This design was run with a modified .lib file in place of the original IHP SG13G2 PDK's. Gate delays, capacitances and power were changed (see the excerpt below), so these are not the results of the original IHP SG13G2. The PDK's .lef, .gds and wire RC files are unchanged.

[src/rtl/cell_link_packet_rx.sv]
// Purpose : terminal receiver for the forwarded cell-link stream; validates packets, writes payloads to a per-cell buffer.
// Latency : buffer write strobe/address/data one cycle after the payload word is accepted.
// Backpres: none; the input stream is always accepted, and bad or unwanted packets are dropped up to their TLAST.
//
// Ports
//   i_auroraUserClk / i_auroraUserReset : sole clock, synchronous active-high reset
//   i_auroraFAstrobe                    : one-cycle pulse at the start of each FA interval
//   i_cellMask                          : cells expected in the current interval
//   i_rxTVALID / i_rxTLAST / i_rxTDATA  : input stream (header word, PAYLOAD_WORDS payload words)
//   o_bufWrEnable / o_bufWrAddr / o_bufWrData : payload buffer write port, addr = {cellIndex, wordIndex}
//   o_cellValid                         : live bitmap of cells received intact this interval
//   o_intervalComplete                  : one-cycle pulse when every masked cell has arrived
//   o_snapBitmap / o_snap*              : bitmap and event counters captured at the last FA strobe
module cell_link_packet_rx #(
    parameter int MAX_CELLS        = 32,
    parameter int CELL_INDEX_WIDTH = 5,
    parameter int PAYLOAD_WORDS    = 8,
    parameter int WORD_INDEX_WIDTH = 3
) (
    input  logic                                       i_auroraUserClk,
    input  logic                                       i_auroraUserReset,
    input  logic                                       i_auroraFAstrobe,
    input  logic [MAX_CELLS-1:0]                       i_cellMask,
    input  logic                                       i_rxTVALID,
    input  logic                                       i_rxTLAST,
    input  logic [31:0]                                i_rxTDATA,
    output logic                                       o_bufWrEnable,
    output logic [CELL_INDEX_WIDTH+WORD_INDEX_WIDTH-1:0] o_bufWrAddr,
    output logic [31:0]                                o_bufWrData,
    output logic [MAX_CELLS-1:0]                       o_cellValid,
    output logic                                       o_intervalComplete,
    output logic [MAX_CELLS-1:0]                       o_snapBitmap,
    output logic [7:0]                                 o_snapGood,
    output logic [7:0]                                 o_snapMagicErr,
    output logic [7:0]                                 o_snapDupErr,
    output logic [7:0]                                 o_snapLenErr,
    output logic [7:0]                                 o_snapFlagErr
);

    localparam logic [15:0] LP_MAGIC = 16'hA5BE;
    localparam logic [CELL_INDEX_WIDTH:0] LP_MAX_CELLS = (CELL_INDEX_WIDTH + 1)'(MAX_CELLS);
    localparam logic [WORD_INDEX_WIDTH-1:0] LP_LAST_WORD = WORD_INDEX_WIDTH'(PAYLOAD_WORDS - 1);
    localparam logic [MAX_CELLS-1:0] LP_ONE_HOT0 = {{(MAX_CELLS-1){1'b0}}, 1'b1};

    typedef enum logic [1:0] {
        ST_IDLE    = 2'd0,
        ST_PAYLOAD = 2'd1,
        ST_DISCARD = 2'd2
    } state_t;

    // ------------------------------------------------------------------
    // Registers
    // ------------------------------------------------------------------
    state_t                          r_state;
    logic [CELL_INDEX_WIDTH-1:0]     r_cellIndex;
    logic [WORD_INDEX_WIDTH-1:0]     r_wordIndex;
    // Set when a packet overran its payload length; the length error is
    // charged once the over-long packet's TLAST finally arrives.
    logic                            r_lenPend;

    logic                            r_bufWrEnable;
    logic [CELL_INDEX_WIDTH+WORD_INDEX_WIDTH-1:0] r_bufWrAddr;
    logic [31:0]                     r_bufWrData;

    logic [MAX_CELLS-1:0]            r_cellValid;
    logic                            r_intervalComplete;
    logic                            r_icArmed;

    logic [7:0]                      r_cntGood;
    logic [7:0]                      r_cntMagic;
    logic [7:0]                      r_cntDup;
    logic [7:0]                      r_cntLen;
    logic [7:0]                      r_cntFlag;

    logic [MAX_CELLS-1:0]            r_snapBitmap;
    logic [7:0]                      r_snapGood;
    logic [7:0]                      r_snapMagic;
    logic [7:0]                      r_snapDup;
    logic [7:0]                      r_snapLen;
    logic [7:0]                      r_snapFlag;

    // ------------------------------------------------------------------
    // Combinational decode
    // ------------------------------------------------------------------
    state_t                          w_stateNext;
    logic [CELL_INDEX_WIDTH-1:0]     w_cellIndexNext;
    logic [WORD_INDEX_WIDTH-1:0]     w_wordIndexNext;
    logic                            w_lenPendNext;
    logic                            w_wrEn;
    logic                            w_evGood;
    logic                            w_evMagic;
    logic                            w_evDup;
    logic                            w_evLen;
    logic                            w_evFlag;

    logic [CELL_INDEX_WIDTH-1:0]     w_hdrIndex;
    logic                            w_hdrMagicBad;
    logic                            w_hdrIdxBad;
    logic                            w_hdrDup;
    logic [MAX_CELLS-1:0]            w_setMask;
    logic                            w_maskMet;

    assign w_hdrIndex    = i_rxTDATA[10 +: CELL_INDEX_WIDTH];
    assign w_hdrMagicBad = (i_rxTDATA[31:16] != LP_MAGIC);
    assign w_hdrIdxBad   = ({1'b0, w_hdrIndex} >= LP_MAX_CELLS);
    // Range is checked first so the bitmap is never indexed out of bounds.
    assign w_hdrDup      = w_hdrIdxBad || r_cellValid[w_hdrIndex];
    assign w_setMask     = LP_ONE_HOT0 << r_cellIndex;
    assign w_maskMet     = (i_cellMask != '0) && ((r_cellValid & i_cellMask) == i_cellMask);

    always_comb begin
        w_stateNext     = r_state;
        w_cellIndexNext = r_cellIndex;
        w_wordIndexNext = r_wordIndex;
        w_lenPendNext   = r_lenPend;
        w_wrEn          = 1'b0;
        w_evGood        = 1'b0;
        w_evMagic       = 1'b0;
        w_evDup         = 1'b0;
        w_evLen         = 1'b0;
        w_evFlag        = 1'b0;

        case (r_state)
            ST_IDLE: begin
                if (i_rxTVALID) begin
                    if (i_rxTLAST) begin
                        // Header-only packet.
                        w_evLen = 1'b1;
                    end else if (w_hdrMagicBad) begin
                        w_evMagic     = 1'b1;
                        w_lenPendNext = 1'b0;
                        w_stateNext   = ST_DISCARD;
                    end else if (w_hdrDup) begin
                        w_evDup       = 1'b1;
                        w_lenPendNext = 1'b0;
                        w_stateNext   = ST_DISCARD;
                    end else begin
                        w_cellIndexNext = w_hdrIndex;
                        w_wordIndexNext = '0;
                        w_stateNext     = ST_PAYLOAD;
                    end
                end
            end

            ST_PAYLOAD: begin
                if (i_rxTVALID) begin
                    w_wrEn          = 1'b1;
                    w_wordIndexNext = r_wordIndex + 1'b1;
                    if (i_rxTLAST) begin
                        w_stateNext = ST_IDLE;
                        if (r_wordIndex == LP_LAST_WORD) begin
                            if (i_rxTDATA[31:30] == 2'b00) begin
                                w_evGood = 1'b1;
                            end else begin
                                w_evFlag = 1'b1;
                            end
                        end else begin
                            w_evLen = 1'b1;
                        end
                    end else if (r_wordIndex == LP_LAST_WORD) begin
                        // Packet is longer than the payload: stop writing,
                        // drain to TLAST and charge the error there.
                        w_lenPendNext = 1'b1;
                        w_stateNext   = ST_DISCARD;
                    end
                end
            end

            ST_DISCARD: begin
                if (i_rxTVALID && i_rxTLAST) begin
                    w_evLen       = r_lenPend;
                    w_lenPendNext = 1'b0;
                    w_stateNext   = ST_IDLE;
                end
            end

            default: begin
                w_lenPendNext = 1'b0;
                w_stateNext   = ST_IDLE;
            end
        endcase

        // An FA strobe splits whatever packet is in flight: the rest of it
        // is dropped silently (a header arriving with the strobe included).
        // Events raised in the strobe cycle are discarded in the register
        // block, so a final word here counts in neither interval, although
        // its buffer write still goes out.
        if (i_auroraFAstrobe) begin
            w_lenPendNext = 1'b0;
            if (w_stateNext == ST_PAYLOAD) begin
                w_stateNext = ST_DISCARD;
            end
        end
    end

    function automatic logic [7:0] sat_inc(input logic [7:0] v, input logic en);
        return (en && (v != 8'hFF)) ? v + 8'd1 : v;
    endfunction

    // ------------------------------------------------------------------
    // State, write port, bitmap, counters
    // ------------------------------------------------------------------
    always_ff @(posedge i_auroraUserClk) begin
        if (i_auroraUserReset) begin
            r_state            <= ST_IDLE;
            r_cellIndex        <= '0;
            r_wordIndex        <= '0;
            r_lenPend          <= 1'b0;
            r_bufWrEnable      <= 1'b0;
            r_bufWrAddr        <= '0;
            r_bufWrData        <= '0;
            r_cellValid        <= '0;
            r_intervalComplete <= 1'b0;
            r_icArmed          <= 1'b1;
            r_cntGood          <= '0;
            r_cntMagic         <= '0;
            r_cntDup           <= '0;
            r_cntLen           <= '0;
            r_cntFlag          <= '0;
            r_snapBitmap       <= '0;
            r_snapGood         <= '0;
            r_snapMagic        <= '0;
            r_snapDup          <= '0;
            r_snapLen          <= '0;
            r_snapFlag         <= '0;
        end else begin
            r_state     <= w_stateNext;
            r_cellIndex <= w_cellIndexNext;
            r_wordIndex <= w_wordIndexNext;
            r_lenPend   <= w_lenPendNext;

            r_bufWrEnable <= w_wrEn;
            if (w_wrEn) begin
                r_bufWrAddr <= {r_cellIndex, r_wordIndex};
                r_bufWrData <= i_rxTDATA;
            end

            if (i_auroraFAstrobe) begin
                // Snapshots take the values as they stood before this cycle.
                r_snapBitmap       <= r_cellValid;
                r_snapGood         <= r_cntGood;
                r_snapMagic        <= r_cntMagic;
                r_snapDup          <= r_cntDup;
                r_snapLen          <= r_cntLen;
                r_snapFlag         <= r_cntFlag;
                r_cellValid        <= '0;
                r_cntGood          <= '0;
                r_cntMagic         <= '0;
                r_cntDup           <= '0;
                r_cntLen           <= '0;
                r_cntFlag          <= '0;
                r_intervalComplete <= 1'b0;
                r_icArmed          <= 1'b1;
            end else begin
                r_cntGood  <= sat_inc(r_cntGood,  w_evGood);
                r_cntMagic <= sat_inc(r_cntMagic, w_evMagic);
                r_cntDup   <= sat_inc(r_cntDup,   w_evDup);
                r_cntLen   <= sat_inc(r_cntLen,   w_evLen);
                r_cntFlag  <= sat_inc(r_cntFlag,  w_evFlag);
                if (w_evGood) begin
                    r_cellValid <= r_cellValid | w_setMask;
                end
                // Evaluated on the registered bitmap, so the pulse lands the
                // cycle after the completing bit becomes visible.
                if (r_icArmed && w_maskMet) begin
                    r_intervalComplete <= 1'b1;
                    r_icArmed          <= 1'b0;
                end else begin
                    r_intervalComplete <= 1'b0;
                end
            end
        end
    end

    assign o_bufWrEnable      = r_bufWrEnable;
    assign o_bufWrAddr        = r_bufWrAddr;
    assign o_bufWrData        = r_bufWrData;
    assign o_cellValid        = r_cellValid;
    assign o_intervalComplete = r_intervalComplete;
    assign o_snapBitmap       = r_snapBitmap;
    assign o_snapGood         = r_snapGood;
    assign o_snapMagicErr     = r_snapMagic;
    assign o_snapDupErr       = r_snapDup;
    assign o_snapLenErr       = r_snapLen;
    assign o_snapFlagErr      = r_snapFlag;

endmodule

[config.mk]
export PLATFORM = ihp-sg13g2
export DESIGN_NAME = cell_link_packet_rx
export DESIGN_NICKNAME = d
export VERILOG_FILES = /design/src/rtl/cell_link_packet_rx.sv
export SDC_FILE = /design/constraint.sdc
export NUM_CORES = 1
export LEC_CHECK = 0
export ABC_AREA = 0
export ABC_CLOCK_PERIOD_IN_PS = 950
export BUFFER_PORTS_ARGS = -buffer_cell sg13g2_buf_4
export CAP_MARGIN = 20
export CORE_UTILIZATION = 57
export CTS_BUF_LIST = sg13g2_buf_8
export CTS_CLUSTER_SIZE = 7
export DETAILED_ROUTE_END_ITERATION = 6
export GPL_ROUTABILITY_DRIVEN = 0
export GPL_TIMING_DRIVEN = 0
export LIB_FILES = /design/modified/sg13g2_stdcell_typ_1p20V_25C.lib
export PLACE_DENSITY = 0.84
export SYNTH_ARGS = -nofsm -noshare
export SYNTH_HDL_FRONTEND = slang
export SYNTH_SLANG_ARGS = --single-unit
[constraint.sdc]
create_clock -name i_auroraUserClk -period 0.95 [get_ports i_auroraUserClk]
set_input_delay 0.0475 -clock i_auroraUserClk [delete_from_list [all_inputs] [get_ports i_auroraUserClk]]
set_output_delay 0.0475 -clock i_auroraUserClk [all_outputs]
set_load 0.01 [all_outputs]
[ihp-sg13g2_excerpts/config.mk]
# From ihp-sg13g2/config.mk (excerpt)
# A value set with ?= is a default, which the design's own settings replace.
export DONT_USE_CELLS += \
sg13g2_lgcp_1 \
sg13g2_sighold \
sg13g2_slgcp_1 \
sg13g2_dfrbp_2
export IO_PLACER_V ?= Metal2
export IO_PLACER_H ?= Metal3
export MIN_ROUTING_LAYER    ?= Metal2
export MAX_ROUTING_LAYER    ?= Metal5
[ihp-sg13g2_excerpts/tech.lef]
# From ihp-sg13g2/lef/sg13g2_tech.lef (excerpt)
LAYER Metal2
  TYPE ROUTING ;
  DIRECTION VERTICAL ;
  PITCH 0.48 ;
  WIDTH 0.20 ;
END Metal2
LAYER Metal3
  TYPE ROUTING ;
  DIRECTION HORIZONTAL ;
  PITCH 0.42 ;
  WIDTH 0.20 ;
END Metal3
LAYER Metal4
  TYPE ROUTING ;
  DIRECTION VERTICAL ;
  PITCH 0.48 ;
  WIDTH 0.20 ;
END Metal4
LAYER Metal5
  TYPE ROUTING ;
  DIRECTION HORIZONTAL ;
  PITCH 0.42 ;
  WIDTH 0.20 ;
END Metal5
# From ihp-sg13g2/lef/sg13g2_stdcell.lef (excerpt)
SITE CoreSite
  CLASS CORE ;
  SIZE 0.48 BY 3.78 ;
END CoreSite
[ihp-sg13g2_excerpts/setRC.tcl]
# From ihp-sg13g2/setRC.tcl (excerpt)
# kohm/um and pF/um, for estimates until the routed wires are extracted.
set_layer_rc -layer Metal2 -resistance 2.53519E-03 -capacitance 1.69121E-04
set_layer_rc -layer Metal3 -resistance 1.54329E-03 -capacitance 1.82832E-04
set_layer_rc -layer Metal4 -resistance 6.31424E-04 -capacitance 1.66454E-04
set_layer_rc -layer Metal5 -resistance 6.84051E-04 -capacitance 8.57431E-05
set_wire_rc -signal -resistance 2.07259E-03 -capacitance 1.73072E-04
set_wire_rc -clock -resistance 2.48603E-03 -capacitance 1.44812E-04
[ihp-sg13g2_excerpts/modified/cells.lib]
/* Modified .lib (not the original IHP SG13G2 values) */
/* An excerpt, not the whole library; the values are the modified ones that the flow read. It holds,
   for a selection of cell families, the type with the most total area after synthesis of the first
   run. It also covers part of the worst setup path after synthesis of the first run. Delay tables
   are given for some arcs of that path, cut to the rows and columns near its slews and loads. The
   other tables are samples, cut to their first index points. Other cells, attributes and tables are
   omitted. */
/* /design/modified/sg13g2_stdcell_typ_1p20V_25C.lib (modified) */
library (sg13g2_stdcell_typ_1p20V_25C) {
  delay_model : table_lookup;
  capacitive_load_unit (1,pf);
  leakage_power_unit : "1pW";
  time_unit : "1ns";
  voltage_unit : "1V";
  nom_voltage : 1.2;
  power_lut_template (POWER_7x7ds1) {
    variable_1 : input_transition_time;
    variable_2 : total_output_net_capacitance;
  }
  lu_table_template (TIMING_DELAY_7x7ds1) {
    variable_1 : input_net_transition;
    variable_2 : total_output_net_capacitance;
  }
  power_lut_template (passive_POWER_7x1ds1) {
    variable_1 : input_transition_time;
  }
  cell (sg13g2_a21oi_1) {
    area : 9.072;
    cell_leakage_power : 99.595;
    pin (Y) {
      direction : "output";
      function : "!((A1*A2)+B1)";
      max_capacitance : 0.3;
      internal_power () {
        related_pin : "B1";
        rise_power (POWER_7x7ds1) {
          index_1 ("0.0186, 0.0966");
          index_2 ("0.001, 0.0234");
          values ( \
            "0.00231502, 0.00277691", \
            "0.00225366, 0.00252001" \
          );
        }
      }
    }
    pin (A1) {
      direction : "input";
      capacitance : 0.00310434;
    }
    pin (A2) {
      direction : "input";
      capacitance : 0.00314097;
    }
    pin (B1) {
      direction : "input";
      capacitance : 0.00296464;
    }
  }
  cell (sg13g2_a21oi_2) {
    area : 14.5152;
    pin (Y) {
      direction : "output";
      function : "!((A1*A2)+B1)";
      max_capacitance : 0.6;
      timing () {
        related_pin : "A2";
        timing_sense : negative_unate;
        timing_type : combinational;
        cell_rise (TIMING_DELAY_7x7ds1) {
          index_1 ("0.0186, 0.0966");
          index_2 ("0.001, 0.0468, 0.078");
          values ( \
            "0.0428361, 0.156007, 0.231885", \
            "0.0659808, 0.183839, 0.259823" \
          );
        }
      }
    }
    pin (A1) {
      direction : "input";
      capacitance : 0.00598743;
    }
    pin (A2) {
      direction : "input";
      capacitance : 0.00626269;
    }
    pin (B1) {
      direction : "input";
      capacitance : 0.00580931;
    }
  }
  cell (sg13g2_and2_1) {
    area : 9.072;
    cell_leakage_power : 183.021;
    pin (X) {
      direction : "output";
      function : "(A*B)";
      max_capacitance : 0.3;
      timing () {
        related_pin : "A";
        timing_sense : positive_unate;
        timing_type : combinational;
        cell_rise (TIMING_DELAY_7x7ds1) {
          index_1 ("0.0186, 0.0966");
          index_2 ("0.001, 0.0234, 0.039");
          values ( \
            "0.053038, 0.108066, 0.143028", \
            "0.0787898, 0.134596, 0.169498" \
          );
        }
      }
    }
    pin (A) {
      direction : "input";
      capacitance : 0.00200862;
    }
    pin (B) {
      direction : "input";
      capacitance : 0.00200353;
    }
  }
  cell (sg13g2_buf_1) {
    area : 7.2576;
    cell_leakage_power : 125.761;
    pin (X) {
      direction : "output";
      function : "A";
      max_capacitance : 0.3;
    }
    pin (A) {
      direction : "input";
      capacitance : 0.00167491;
    }
  }
  cell (sg13g2_buf_16) {
    area : 45.36;
    pin (X) {
      direction : "output";
      function : "A";
      max_capacitance : 4.8;
      timing () {
        related_pin : "A";
        timing_sense : positive_unate;
        timing_type : combinational;
        cell_fall (TIMING_DELAY_7x7ds1) {
          index_1 ("0.0186, 0.0966");
          index_2 ("0.001, 0.3744");
          values ( \
            "0.0429236, 0.0881008", \
            "0.0681068, 0.114164" \
          );
        }
      }
    }
    pin (A) {
      direction : "input";
      capacitance : 0.0126169;
    }
  }
  cell (sg13g2_dfrbpq_1) {
    area : 48.9888;
    cell_leakage_power : 694.302;
    pin (Q) {
      direction : "output";
      function : "IQ";
      max_capacitance : 0.3;
      timing () {
        related_pin : "CLK";
        timing_sense : non_unate;
        timing_type : rising_edge;
        cell_rise (TIMING_DELAY_7x7ds1) {
          index_1 ("0.0186, 0.0966");
          index_2 ("0.001, 0.0234");
          values ( \
            "0.132865, 0.188323", \
            "0.164801, 0.220747" \
          );
        }
      }
    }
    pin (CLK) {
      direction : "input";
      capacitance : 0.00216035;
      internal_power () {
        rise_power (passive_POWER_7x1ds1) {
          index_1 ("0.0186, 0.0966, 0.174");
          values ( \
            "0.0118201, 0.0114067, 0.011435" \
          );
        }
      }
    }
    pin (D) {
      direction : "input";
      capacitance : 0.0011073;
    }
    pin (RESET_B) {
      direction : "input";
      capacitance : 0.00396759;
    }
    ff (IQ,IQN) {
      clear : "RESET_B'";
      clocked_on : "CLK";
      next_state : "D";
    }
  }
  cell (sg13g2_inv_1) {
    area : 5.4432;
    cell_leakage_power : 82.5342;
    pin (Y) {
      direction : "output";
      function : "!(A)";
      max_capacitance : 0.3;
      timing () {
        related_pin : "A";
        timing_sense : negative_unate;
        timing_type : combinational;
        cell_rise (TIMING_DELAY_7x7ds1) {
          index_1 ("0.0186, 0.0966, 0.174");
          index_2 ("0.001, 0.0234, 0.039");
          values ( \
            "0.0195365, 0.0806521, 0.12173", \
            "0.0378417, 0.12101, 0.163725", \
            "0.0469863, 0.152978, 0.200675" \
          );
        }
      }
    }
    pin (A) {
      direction : "input";
      capacitance : 0.00223661;
    }
  }
  cell (sg13g2_mux2_2) {
    area : 19.9584;
    cell_leakage_power : 231.969;
    pin (X) {
      direction : "output";
      function : "(!S*A0)+(S*A1)";
      max_capacitance : 0.6;
    }
    pin (A0) {
      direction : "input";
      capacitance : 0.00235627;
    }
    pin (A1) {
      direction : "input";
      capacitance : 0.00244398;
    }
    pin (S) {
      direction : "input";
      capacitance : 0.00428585;
    }
  }
  cell (sg13g2_mux4_1) {
    area : 38.1024;
    pin (X) {
      direction : "output";
      function : "(A0*(!S0*!S1))+(A1*(S0*!S1))+(A2*(!S0*S1))+(A3*(S0*S1))";
      max_capacitance : 0.3;
      timing () {
        related_pin : "A2";
        timing_sense : positive_unate;
        timing_type : combinational;
        cell_rise (TIMING_DELAY_7x7ds1) {
          index_1 ("0.0186, 0.0966, 0.174");
          index_2 ("0.001, 0.0234");
          values ( \
            "0.0755091, 0.118235", \
            "0.0934851, 0.136261", \
            "0.108481, 0.151794" \
          );
        }
      }
    }
    pin (A0) {
      direction : "input";
      capacitance : 0.00236504;
    }
    pin (A1) {
      direction : "input";
      capacitance : 0.00234578;
    }
    pin (A2) {
      direction : "input";
      capacitance : 0.00236389;
    }
    pin (A3) {
      direction : "input";
      capacitance : 0.00241639;
    }
    pin (S0) {
      direction : "input";
      capacitance : 0.00701146;
    }
    pin (S1) {
      direction : "input";
      capacitance : 0.00426534;
    }
  }
  cell (sg13g2_nand2_1) {
    area : 7.2576;
    cell_leakage_power : 57.6844;
    pin (Y) {
      direction : "output";
      function : "!(A*B)";
      max_capacitance : 0.3;
      internal_power () {
        related_pin : "B";
        rise_power (POWER_7x7ds1) {
          index_1 ("0.0186, 0.0966, 0.174");
          index_2 ("0.001, 0.0234, 0.039");
          values ( \
            "0.00318413, 0.00342496, 0.00338467", \
            "0.00293511, 0.00320275, 0.00321124", \
            "0.00312502, 0.00310209, 0.00316267" \
          );
        }
      }
    }
    pin (A) {
      direction : "input";
      capacitance : 0.00236646;
    }
    pin (B) {
      direction : "input";
      capacitance : 0.00244206;
    }
  }
  cell (sg13g2_nand3_1) {
    area : 9.072;
    pin (Y) {
      direction : "output";
      function : "!(A*B*C)";
      max_capacitance : 0.3;
      timing () {
        related_pin : "A";
        timing_sense : negative_unate;
        timing_type : combinational;
        cell_fall (TIMING_DELAY_7x7ds1) {
          index_1 ("0.0186, 0.0966, 0.174");
          index_2 ("0.001, 0.0234, 0.039");
          values ( \
            "0.0246006, 0.100936, 0.153051", \
            "0.0388755, 0.121565, 0.173977", \
            "0.0479546, 0.141304, 0.194753" \
          );
        }
      }
    }
    pin (A) {
      direction : "input";
      capacitance : 0.00236141;
    }
    pin (B) {
      direction : "input";
      capacitance : 0.00246778;
    }
    pin (C) {
      direction : "input";
      capacitance : 0.00244292;
    }
  }
  cell (sg13g2_nor2_1) {
    area : 7.2576;
    cell_leakage_power : 77.1189;
    pin (Y) {
      direction : "output";
      function : "!(A+B)";
      max_capacitance : 0.3;
      timing () {
        related_pin : "A";
        timing_sense : negative_unate;
        timing_type : combinational;
        cell_rise (TIMING_DELAY_7x7ds1) {
          index_1 ("0.0186, 0.0966");
          index_2 ("0.001, 0.0234");
          values ( \
            "0.020974, 0.0864585", \
            "0.0328053, 0.10202" \
          );
        }
      }
    }
    pin (A) {
      direction : "input";
      capacitance : 0.00334475;
    }
    pin (B) {
      direction : "input";
      capacitance : 0.00321097;
    }
  }
  cell (sg13g2_o21ai_1) {
    area : 9.072;
    cell_leakage_power : 177.296;
    pin (Y) {
      direction : "output";
      function : "!((A1+A2)*B1)";
      max_capacitance : 0.3;
      timing () {
        related_pin : "A1";
        timing_sense : negative_unate;
        timing_type : combinational;
        cell_rise (TIMING_DELAY_7x7ds1) {
          index_1 ("0.0186, 0.0966, 0.174");
          index_2 ("0.001, 0.0234, 0.039");
          values ( \
            "0.0474575, 0.158775, 0.234999", \
            "0.0676973, 0.181783, 0.258207", \
            "0.0808576, 0.201473, 0.278177" \
          );
        }
      }
    }
    pin (A1) {
      direction : "input";
      capacitance : 0.00340527;
    }
    pin (A2) {
      direction : "input";
      capacitance : 0.00337401;
    }
    pin (B1) {
      direction : "input";
      capacitance : 0.00324173;
    }
  }
  cell (sg13g2_or3_1) {
    area : 12.7008;
    cell_leakage_power : 173.131;
    pin (X) {
      direction : "output";
      function : "(A+B+C)";
      max_capacitance : 0.3;
      timing () {
        related_pin : "C";
        timing_sense : positive_unate;
        timing_type : combinational;
        cell_fall (TIMING_DELAY_7x7ds1) {
          index_1 ("0.0186, 0.0966");
          index_2 ("0.001, 0.0234");
          values ( \
            "0.078848, 0.131152", \
            "0.0989135, 0.151673" \
          );
        }
      }
    }
    pin (A) {
      direction : "input";
      capacitance : 0.00210133;
    }
    pin (B) {
      direction : "input";
      capacitance : 0.00204738;
    }
    pin (C) {
      direction : "input";
      capacitance : 0.00194649;
    }
  }
  cell (sg13g2_tiehi) {
    area : 7.2576;
    cell_leakage_power : 76.0666;
    pin (L_HI) {
      direction : "output";
      function : "1";
    }
  }
  cell (sg13g2_xor2_1) {
    area : 14.5152;
    cell_leakage_power : 151.55;
    pin (X) {
      direction : "output";
      function : "(A^B)";
      max_capacitance : 0.3;
      timing () {
        related_pin : "A";
        timing_sense : non_unate;
        timing_type : combinational;
        cell_rise (TIMING_DELAY_7x7ds1) {
          index_1 ("0.0186, 0.0966, 0.174");
          index_2 ("0.001, 0.0234, 0.039");
          values ( \
            "0.0411083, 0.133467, 0.196723", \
            "0.0611377, 0.156637, 0.220099", \
            "0.073395, 0.176141, 0.240134" \
          );
        }
      }
    }
    pin (A) {
      direction : "input";
      capacitance : 0.00586018;
    }
    pin (B) {
      direction : "input";
      capacitance : 0.00523832;
    }
  }
}
The following results are with the modified .lib, not the original.
The excerpt's cells in the synthesized netlist of the first run
Cells by type: dfrbpq_1 (number 198, area 9699.8 sq um); a21oi_1 (number 166, area 1506.0 sq um); nand2_1 (number 182, area 1320.9 sq um); nor2_1 (number 81, area 587.9 sq um); buf_1 (number 67, area 486.3 sq um); mux2_2 (number 17, area 339.3 sq um); xor2_1 (number 17, area 246.8 sq um); mux4_1 (number 5, area 190.5 sq um); nand3_1 (number 18, area 163.3 sq um); buf_16 (number 3, area 136.1 sq um); inv_1 (number 25, area 136.1 sq um); o21ai_1 (number 14, area 127.0 sq um); and2_1 (number 10, area 90.7 sq um); or3_1 (number 4, area 50.8 sq um); a21oi_2 (number 3, area 43.5 sq um); tiehi (number 1, area 7.3 sq um); types not in the excerpt (21) (number 226, area 2450.9 sq um); all cells (number 1037, area 17583.0 sq um).

Cell delays on the worst setup path before layout of the first run
OpenSTA, ideal clock, no wires.

Path kind: reg2reg. Launch clock arrival: 0.0000 ns.

Arcs: dfrbpq_1 (timing arc CLK to Q, edges rise to rise, slew at the input 0.0000 ns, output load 0.0202 pF, arc delay 0.1728 ns); mux2_2 (timing arc A0 to X, edges rise to rise, slew at the input 0.0774 ns, output load 0.0024 pF, arc delay 0.0640 ns); mux4_1 (timing arc A2 to X, edges rise to rise, slew at the input 0.0160 ns, output load 0.0057 pF, arc delay 0.0838 ns); mux4_1 (timing arc A0 to X, edges rise to rise, slew at the input 0.0241 ns, output load 0.0064 pF, arc delay 0.0844 ns); buf_8 (timing arc A to X, edges rise to rise, slew at the input 0.0257 ns, output load 0.0192 pF, arc delay 0.0452 ns); nand3_1 (timing arc A to Y, edges rise to fall, slew at the input 0.0159 ns, output load 0.0026 pF, arc delay 0.0296 ns); buf_4 (timing arc A to X, edges fall to fall, slew at the input 0.0289 ns, output load 0.0180 pF, arc delay 0.0539 ns); buf_16 (timing arc A to X, edges fall to fall, slew at the input 0.0198 ns, output load 0.0299 pF, arc delay 0.0468 ns); or3_1 (timing arc C to X, edges fall to fall, slew at the input 0.0147 ns, output load 0.0062 pF, arc delay 0.0899 ns); a21oi_2 (timing arc A2 to Y, edges fall to rise, slew at the input 0.0306 ns, output load 0.0011 pF, arc delay 0.0466 ns).

Data arrival time: 0.7170 ns. Required time: 0.8476 ns. Slack: 0.1306 ns.

The following results are with the modified .lib, not the original.
==> results of run 1 <==
## metrics by stage
step / setup TNS (ps) / setup slack (ps) / hold WS (ps)
2_1_floorplan: 0 / 130.6 / 124.7
3_3_place_gp: 0 / 35.96 / 167.1
3_5_place_dp: -4308 / -338.3 / 169.0
4_1_cts: 0 / 0.9971 / 7.994
5_1_grt: -88.11 / -20.33 / 4.624
6_report: 0 / 18.34 / 24.82
## final cells by class
class,count,area (um^2),area share
sequential,198,9758,0.3973
clock buffer,49,1156,0.04706
multi-input combinational,720,6760,0.2753
buffer,93,1005,0.04093
timing repair buffer,342,4273,0.1740
inverter,25,137.9,0.005615
tie,198,1437,0.05851
clock inverter,6,32.66,0.001330
## cell families (layout without fill, tap and decap cells)
kind of cell,count (synthesis),count (layout),synth area share
simple gates,477,477,0.2281
flops,198,198,0.5517
compound gates,195,195,0.1032
buf+inv,118,515,0.06491
xor+xnor,25,25,0.02064
mux,23,23,0.03116
other cells,1,198,0.0004128
## power breakdown
part | total, W | internal (W) | switching, W
Combinational | 0.000884 | 0.000499 | 0.000385
Sequential | 0.0121 | 0.0121 | 0.00000172
Clock | 0.00644 | 0.00445 | 0.00199
## timing repair
action / CTS / global route
endpoints found under the hold margin: 32 / 0
endpoints found under the setup margin: 13 / 17
pin swaps: 1 / 7
gates resized for setup: 35 / 5
setup buffers: 8 / 47
hold buffers: 31 / 0
## worst max-delay path, stage by stage
cell and delay, ps:
buf_16 30, buf_2 100, buf_16 70, buf_2 90
mux2_2 100, mux4_1 110, mux4_1 110, buf_8 50
nand3_1 20, buf_4 60, buf_16 40, buf_4 70
or3_1 60, a21oi_2 40
## state kept, by name (all words and copies together), names as in the netlist, 2 cells and up
register / flops
r_state: 2
r_wordIndex: 3
o_cellValid: 32
r_cntGood: 8
o_snapFlagErr: 8
r_cntFlag: 8
o_snapLenErr: 8
o_bufWrAddr: 8
o_snapBitmap: 32
r_cntLen: 8
o_snapGood: 8
o_bufWrData: 32
o_snapDupErr: 8
r_cellIndex: 5
r_cntDup: 8
o_snapMagicErr: 8
r_cntMagic: 8
## path summary, 6_finish.rpt
| kind | from | endpoint | slack [ps] | depth (start not counted) |
|---|---|---|---|---|
| worst max-delay path | i_rxTDATA[12] | r_cntDup[6] | 20 | 14 |
| worst min register to register | r_icArmed | r_icArmed | 220 | 2 |
| worst min-delay path | i_cellMask[11] | o_intervalComplete | 20 | 4 |
| worst max register to register | r_cntDup[3] | r_cntDup[6] | 40 | 10 |
## cell usage in the layout (no fill, tap or decap), types with 32 or more instances in the layout
cell type  instances
buf_8             58
nor2_1            81
nand2b_1          99
buf_4            215
nand2_1          182
tiehi            198
dfrbpq_2          32
buf_1            167
dfrbpq_1         166
a21oi_1          166
## layer usage
| metal | up-vias | part of all wire | global-route usage |
|---|---|---|---|
| Metal5 | - | 0.00072 | 0 |
| Metal4 | 5 | 0.049 | 0.006390 |
| Metal3 | 306 | 0.40 | 0.1824 |
| Metal2 | 4089 | 0.55 | 0.3357 |
| Metal1 | 4584 | - | - |
==> results_dict.tcl, run 1 <==
set metrics [dict create \
    synth_area_leader_cell "dfrbpq_1" \
    drt-initial-drc-count 506 \
    synth_ff_type "dfrbpq_1" \
    power_density_nw_per_um2 792.1 \
    critPathKind "primary input to flip-flop" \
    fin_crit_ps 931.7 \
    clkSlewWorstSetupHoldPaths_ps 20 \
    cts_tree "built" \
    cp-end-kind "flip-flop" \
    htree_levels 5 \
    synth_common_cells "dfrbpq_1 (198), nand2_1 (182), a21oi_1 (166)" \
    numCtsBuffers 49 \
    antenna_cells 0 \
    fill_cells 1198 \
    die-area_um2 44370 \
    cts.sinks 198 \
    fmax_mhz 1073 \
    fin_area_um2 24560 \
    drv_fanout 1 \
    cp-start-kind "primary input" \
    yosysTopAreaCellShare 0.5517 \
    start_util 0.5772 \
    ys_ff_latch 198 \
    maxSlewHeadroom 0.9231 \
    critPathMaxFanout 8 \
    routed_wl_um 43120 \
    wl_metal2_um 23530 \
    hpwl_um 32550 \
    grt_start_max_net_pins 17 \
    dp_cells 1490 \
    synth.area.top_cells "dfrbpq_1 (55%), a21oi_1 (8.6%), nand2_1 (7.5%), nand2b_1 (5.1%), nor2_1 (3.3%)" \
    syn_to_final_growth_pct 39.68 \
    core-area_um2 30460 \
    fp-row-count 46 \
    hold_violations 0 \
    drc_errors 0 \
    io_buffers 206 \
    required_ps 1020 \
    drv_slew 0 \
    post_drt_wl_per_cell_um 26.44 \
    drive_gt1_frac 0.2134 \
    dpl_cell_area_um2 22370 \
    utilization 0.8062 \
    clockRootBuffer "buf_8" \
    antenna_found_initial 0 \
    hold_class "primary input to flip-flop" \
    ir_drop_uv 8890 \
    p_leak_nw 675.1 \
    pin_count 215 \
    violations "fanout limit" \
    maxCapViolCount 0 \
    syn-cell-area_um2 17580 \
    die_h_um 210.6 \
    grt_usage 0.1266 \
    taps 0 \
    yosysWarnings 1 \
    grt_pass1_wl_um 64510 \
    drtPass1Iterations 5 \
    clockBufferDepth 3 \
    setup_viol 0 \
    insertion_delay_ps 180 \
    min_period_over_period 0.9807 \
    fin_nets 1696 \
    ys_types 37 \
    power_w 0.01945 \
    antenna_left 0 \
    worstPathArrival_ps 1010 \
    synth.most_common_cell "dfrbpq_1" \
    syn_area_per_cell_um2 16.96 \
    num_vias 8984 \
    yosysSeqAreaShare 0.5517 \
    syn_inst 1037 \
    avgViaCountPerCell 5.508 \
    fin_skew_ps 7.760 \
    grt_pass1_vias 8965 \
    overflow 0 \
    layoutNonFillerInstCount 1631 \
    status "finished, violations left" \
    die_w_um 210.6 \
    route.metal4.wl_um 2134 \
    wl_metal3_um 17430 \
    tightest_slew_ps 192.8 \
]
Power figures use the tool's default switching activity.
==> run 2: changes to the inputs <==
--- a/config.mk
+++ b/config.mk
@@ -7,8 +7,9 @@
 export LEC_CHECK = 0
 export ABC_AREA = 0
 export ABC_CLOCK_PERIOD_IN_PS = 950
-export BUFFER_PORTS_ARGS = -buffer_cell sg13g2_buf_4
+export BUFFER_PORTS_ARGS = -buffer_cell sg13g2_buf_2
 export CAP_MARGIN = 20
+export CORE_ASPECT_RATIO = 1.25
 export CORE_UTILIZATION = 57
 export CTS_BUF_LIST = sg13g2_buf_8
 export CTS_CLUSTER_SIZE = 7
@@ -16,7 +17,7 @@
 export GPL_ROUTABILITY_DRIVEN = 0
 export GPL_TIMING_DRIVEN = 0
 export LIB_FILES = /design/modified/sg13g2_stdcell_typ_1p20V_25C.lib
-export PLACE_DENSITY = 0.84
+export PLACE_DENSITY = 0.95
 export SYNTH_ARGS = -nofsm -noshare
 export SYNTH_HDL_FRONTEND = slang
 export SYNTH_SLANG_ARGS = --single-unit
The following results are with the modified .lib, not the original.
==> run 2 against run 1 <==
The run ends with fanout limit, setup timing unresolved. Via count rose by 9.7%. Maximum frequency fell by 3.6%. Combinational power fell by 4.6%. Worst hold slack got worse by 7.3 ps. Clock power barely moved. Critical path type is now flip-flop to flip-flop. Final area fell by 4.2%. Sequential power barely moved. Global-route usage rose by 1.3 points. Non-clock buffer count rose by 14.
==> results_dict.tcl, run 2 (synthesis gave the netlist of run 1 again) <==
set metrics [dict create \
    mostFrequentLayoutCells "buf_2 (213), tiehi (198), buf_1 (186)" \
    fp-row-count 51 \
    violations "fanout limit, setup timing" \
    antenna_left 0 \
    maxCapViolCount 0 \
    fill_cells 1168 \
    drc_errors 0 \
    num_vias 9856 \
    clockRootBuffer "buf_8" \
    critPathMaxFanout 7 \
    cp-start-kind "flip-flop" \
    utilization 0.7802 \
    syn_to_final_growth_pct 33.85 \
    io_buffers 206 \
    min_from "i_rxTDATA[15]" \
    status "finished, violations left" \
    tightest_slew_ps 223.0 \
    die_w_um 192.1 \
    fin_nets 1710 \
    swShare 0.1233 \
    cts_tree "built" \
    fmax_mhz 1034 \
    critPathKind "flip-flop to flip-flop" \
    min_period_over_period 1.018 \
    p_leak_nw 725.6 \
    hold_violations 0 \
    ir_drop_uv 9656 \
    grt_usage 0.1391 \
    die-area_um2 44440 \
    power_frac_clock 0.332 \
    drv_slew 0 \
    required_ps 1020 \
    worstPathCellList "buf_4 -> nand2b_1 -> buf_4 -> nor4_1 -> nand2b_1 -> nor3_1 -> a21oi_1 -> nor2_1" \
    fin_skew_ps 8.587 \
    worstPathArrival_ps 1040 \
    hpwl_um 33640 \
    setup_viol 3 \
    dp_cells 1490 \
    comb_power_share 0.043 \
    drive_gt1_frac 0.2116 \
    cp_slowest_stage_delay_ps 180 \
    grt_pass1_vias 9272 \
    seq_power_share 0.625 \
    cp-end-kind "flip-flop" \
    htree_levels 5 \
    avgViaCountPerCell 5.991 \
    power.internal_w 0.01701 \
    cpMaxStageDelayCell "nor3_1" \
    power_w 0.01940 \
    numCtsBuffers 49 \
    p_switching_w 0.002392 \
    fin_crit_ps 966.7 \
    pin_count 215 \
    overflow 0 \
    layoutNonFillerInstCount 1645 \
    finalSetupTns_ps -17.98 \
    hold_class "primary input to flip-flop" \
    drt-initial-drc-count 946 \
    cts.sinks 198 \
    finalWorstSetupSlack_ps -16.75 \
    insertion_delay_ps 180 \
    drv_fanout 1 \
    grt_pass1_wl_um 69800 \
    path_delay_family "simple AND/OR/NAND/NOR gates" \
    routed_wl_um 48470 \
    start_util 0.5829 \
    taps 0 \
    power_density_nw_per_um2 824.3 \
    clkSlewWorstSetupHoldPaths_ps 20 \
    die_h_um 231.4 \
    cp-startpoint "r_state[0]" \
    antenna_found_initial 0 \
    rr_startpoint "r_state[0]" \
    core-area_um2 30170 \
    holdWs_ps 17.55 \
    layout_commonest_cell "buf_2" \
    antenna_cells 0 \
    drtPass1Iterations 5 \
    grt_start_max_net_pins 17 \
    clockBufferDepth 3 \
    crit_buf_inv 2 \
    post_drt_wl_per_cell_um 29.47 \
    maxSlewHeadroom 0.9110 \
]
## run 2: worst paths after layout
| kind | to | slack [ps] | depth (start not counted) |
|---|---|---|---|
| max | o_cellValid[4] | -20 | 8 |
| max reg2reg | o_cellValid[4] | -20 | 8 |
| min reg2reg | r_icArmed | 220 | 2 |
| min | o_bufWrData[15] | 20 | 3 |
## run 2: power by group through the flow
stage	sequential [W]	combinational, W	clock [W]
floorplan	0.0122	0.000438	0
global placement	0.0122	0.000629	0
detailed placement	0.0122	0.000696	0
CTS	0.0121	0.000785	0.00640
global route	0.0121	0.000901	0.00680
finish	0.0121	0.000843	0.00643
## run 2: area by class of cell
| type | instances | area (um^2) | share of cell area |
|---|---|---|---|
| tie cells | 198 | 1437 | 0.06106 |
| repair buffers | 357 | 3275 | 0.1392 |
| inverters | 25 | 139.7 | 0.005936 |
| clock inverters | 6 | 32.66 | 0.001388 |
| flip-flops and latches | 198 | 9758 | 0.4146 |
| clock buffers | 49 | 1156 | 0.04911 |
| plain buffers | 92 | 968.9 | 0.04117 |
| multi-input cells | 720 | 6768 | 0.2876 |
## run 2: timing repair
action	4_1_cts	5_1_grt
endpoints found under the setup margin	6	20
pin swaps	3	9
gates resized for setup	34	12
hold buffers	29	0
setup buffers	21	51
hold endpoints to repair	31	0
## run 2: worst min-delay path, delay by kind of cell
family	cells	cell delay [ps]
compound gates	1	50
simple gates	1	20
buf+inv	1	40
## run 2: metrics by stage
step | setup slack [ps] | instance area, um^2
CTS | 4.929 | 23120
finish | -16.75 | 23530
detailed placement | -146.7 | 21240
floorplan | 130.6 | 19010
global route | -48.74 | 23530
global placement | 60.49 | 20880
## run 2: per-layer routing
layer   vias to the layer above  track usage  wire length, um
Metal5                        -            0               35
Metal4                       12      0.02893             5917
Metal3                      659       0.1789            17390
Metal2                     4569       0.3700            25130
Metal1                     4616            -                -
==> run 3: changes to the inputs <==
==> constraint.sdc (replaced) <==
create_clock -name i_auroraUserClk -period 0.95 [get_ports i_auroraUserClk]
set_input_delay 0.095 -clock i_auroraUserClk [delete_from_list [all_inputs] [get_ports i_auroraUserClk]]
set_output_delay 0.095 -clock i_auroraUserClk [all_outputs]
set_load 0.01 [all_outputs]
The following results are with the modified .lib, not the original.
==> run 3 against run 2 <==
Sequential cell count did not move. The run ends with fanout limit unresolved. Register-to-register slack improved by 40 ps. Count of clock-buffer cells in the layout did not move. First-iteration DRC count fell by 14%. Worst setup slack improved by 35 ps. Largest power group unchanged. Non-clock buffer count fell by 31. Clock power fell by 0.9%.
==> results_dict.tcl, run 3 (synthesis gave the netlist of run 1 again) <==
set metrics [dict create \
    layoutNonFillerInstCount 1614 \
    p_leak_nw 743.8 \
    required_ps 1020 \
    top_layer_used "Metal5" \
    drv_fanout 1 \
    htree_levels 5 \
    maxSlewHeadroom 0.9129 \
    antenna_found_initial 0 \
    post_drt_wl_per_cell_um 27.76 \
    die_h_um 231.4 \
    clockBufferDepth 3 \
    cts_tree "built" \
    grt_pass1_vias 8893 \
    critPathKind "flip-flop to flip-flop" \
    power_density_nw_per_um2 834.4 \
    grt_pass1_wl_um 65250 \
    antenna_cells 0 \
    clkSlewWorstSetupHoldPaths_ps 20 \
    cp_slowest_stage_delay_ps 180 \
    pin_count 215 \
    grt_usage 0.1290 \
    critPathMaxFanout 6 \
    power.internal_w 0.01693 \
    wl_metal3_um 16670 \
    cts.sinks 198 \
    drtPass1Iterations 5 \
    dp_cells 1490 \
    cts_hold_buf 0 \
    overflow 0 \
    fill_cells 1225 \
    violations "fanout limit" \
    layout_commonest_cell "buf_2" \
    setup_viol 0 \
    finalSetupTns_ps 0 \
    cpMaxStageDelayCell "nor3_1" \
    worstPathArrival_ps 1010 \
    swShare 0.1195 \
    syn_to_final_growth_pct 31.07 \
    hold_class "primary input to flip-flop" \
    taps 0 \
    path_delay_family "simple AND/OR/NAND/NOR gates" \
    io_buffers 206 \
    start_util 0.5829 \
    drv_slew 0 \
    route.metal4.wl_um 4237 \
    status "finished, violations left" \
    tightest_slew_ps 218.4 \
    drive_gt1_frac 0.2125 \
    antenna_left 0 \
    avgViaCountPerCell 5.840 \
    fin_nets 1679 \
    routed_wl_um 44800 \
    hpwl_um 33640 \
    ff_latch_area_um2 9760 \
    cp-end-kind "flip-flop" \
    drt-initial-drc-count 811 \
    worstPathCellList "buf_4 -> nand3_1 -> buf_2 -> nor4_1 -> nand2b_1 -> nor3_1 -> a21oi_1 -> nor2_1" \
    wl_metal2_um 23840 \
    grt_start_max_net_pins 17 \
    ir_drop_uv 13410 \
    seq_power_share 0.631 \
    insertion_delay_ps 180 \
    crit_buf_inv 2 \
    drc_errors 0 \
    core-area_um2 30170 \
    min_period_over_period 0.9805 \
    p_switching_w 0.002298 \
    clockRootBuffer "buf_8" \
    die_w_um 192.1 \
    die-area_um2 44440 \
    fin_skew_ps 6.289 \
    mostFrequentLayoutCells "buf_2 (213), tiehi (198), buf_1 (183)" \
    hold_violations 0 \
    utilization 0.7640 \
    num_vias 9425 \
    maxCapViolCount 0 \
    comb_power_share 0.038 \
    numCtsBuffers 49 \
    fin_crit_ps 931.5 \
    multi_input_comb_area_um2 6735 \
    power_frac_clock 0.331 \
    fp-row-count 51 \
    cp-start-kind "flip-flop" \
    fmax_mhz 1074 \
]
[run 3: cell types whose count changed in the layout (fill, tap and decap cells not counted), moves of 2 or more]
cell	before	now
inv_2	2	0
a21oi_1	164	166
inv_1	29	31
dlygate4sd3_1	29	0
buf_1	186	183
buf_4	8	6
buf_8	59	62
a21oi_2	5	3
[run 3: path summary, 6_finish.rpt]
check                               startpoint               to  slack (ps)  cells past startpoint
worst min register to register       r_icArmed        r_icArmed         220                      2
worst min-delay path             i_rxTDATA[19]  o_bufWrData[19]          40                      3
worst max register to register  r_wordIndex[2]   o_cellValid[4]          20                      8
worst max-delay path            r_wordIndex[2]   o_cellValid[4]          20                      8
[run 3: timing repair]
| action | CTS | global route |
|---|---|---|
| pin swaps | 3 | 6 |
| gates resized for setup | 34 | 9 |
| setup endpoints to repair | 6 | 13 |
| setup buffers | 21 | 49 |
[run 3: worst reg2reg max path: cells and delay by family (launching register included)]
family / cells / stage delay (ps)
buffers and inverters: 2 / 130
AO/OA/AOI/OAI: 1 / 100
AND/OR/NAND/NOR: 5 / 440
flip-flops: 1 / 140
[run 3: stage by stage]
| step | setup WS [ps] | hold WS (ps) | instance area (um^2) | total power, W |
|---|---|---|---|---|
| floorplan | 120.0 | 172.2 | 19010 | 0.01263 |
| global placement | 60.49 | 211.8 | 20880 | 0.01282 |
| detailed placement | -194.2 | 216.9 | 21240 | 0.01289 |
| CTS | 4.929 | 20.54 | 22650 | 0.01923 |
| global route | -35.36 | 14.55 | 23050 | 0.01969 |
| finish | 18.50 | 39.41 | 23050 | 0.01923 |
[run 3: cell type report]
type | instances | area share
multi-input cells | 720 | 0.2922
clock buffers | 49 | 0.05015
tie cells | 198 | 0.06235
repair buffers | 326 | 0.1208
plain buffers | 92 | 0.04369
clock inverters | 6 | 0.001417
inverters | 25 | 0.005905
flip-flops and latches | 198 | 0.4235
[run 3: power groups by stage]
stage / clock (W) / sequential [W] / combinational, W
2_1_floorplan: 0 / 0.0122 / 0.000438
3_3_place_gp: 0 / 0.0122 / 0.000629
3_5_place_dp: 0 / 0.0122 / 0.000696
4_1_cts: 0.00640 / 0.0121 / 0.000700
5_1_grt: 0.00677 / 0.0121 / 0.000796
6_report: 0.00637 / 0.0121 / 0.000736
[run 3: metal layers]
metal,GRT usage,up-vias
Metal5,0,-
Metal2,0.3498,4318
Metal3,0.1710,551
Metal4,0.01378,11
Metal1,-,4545
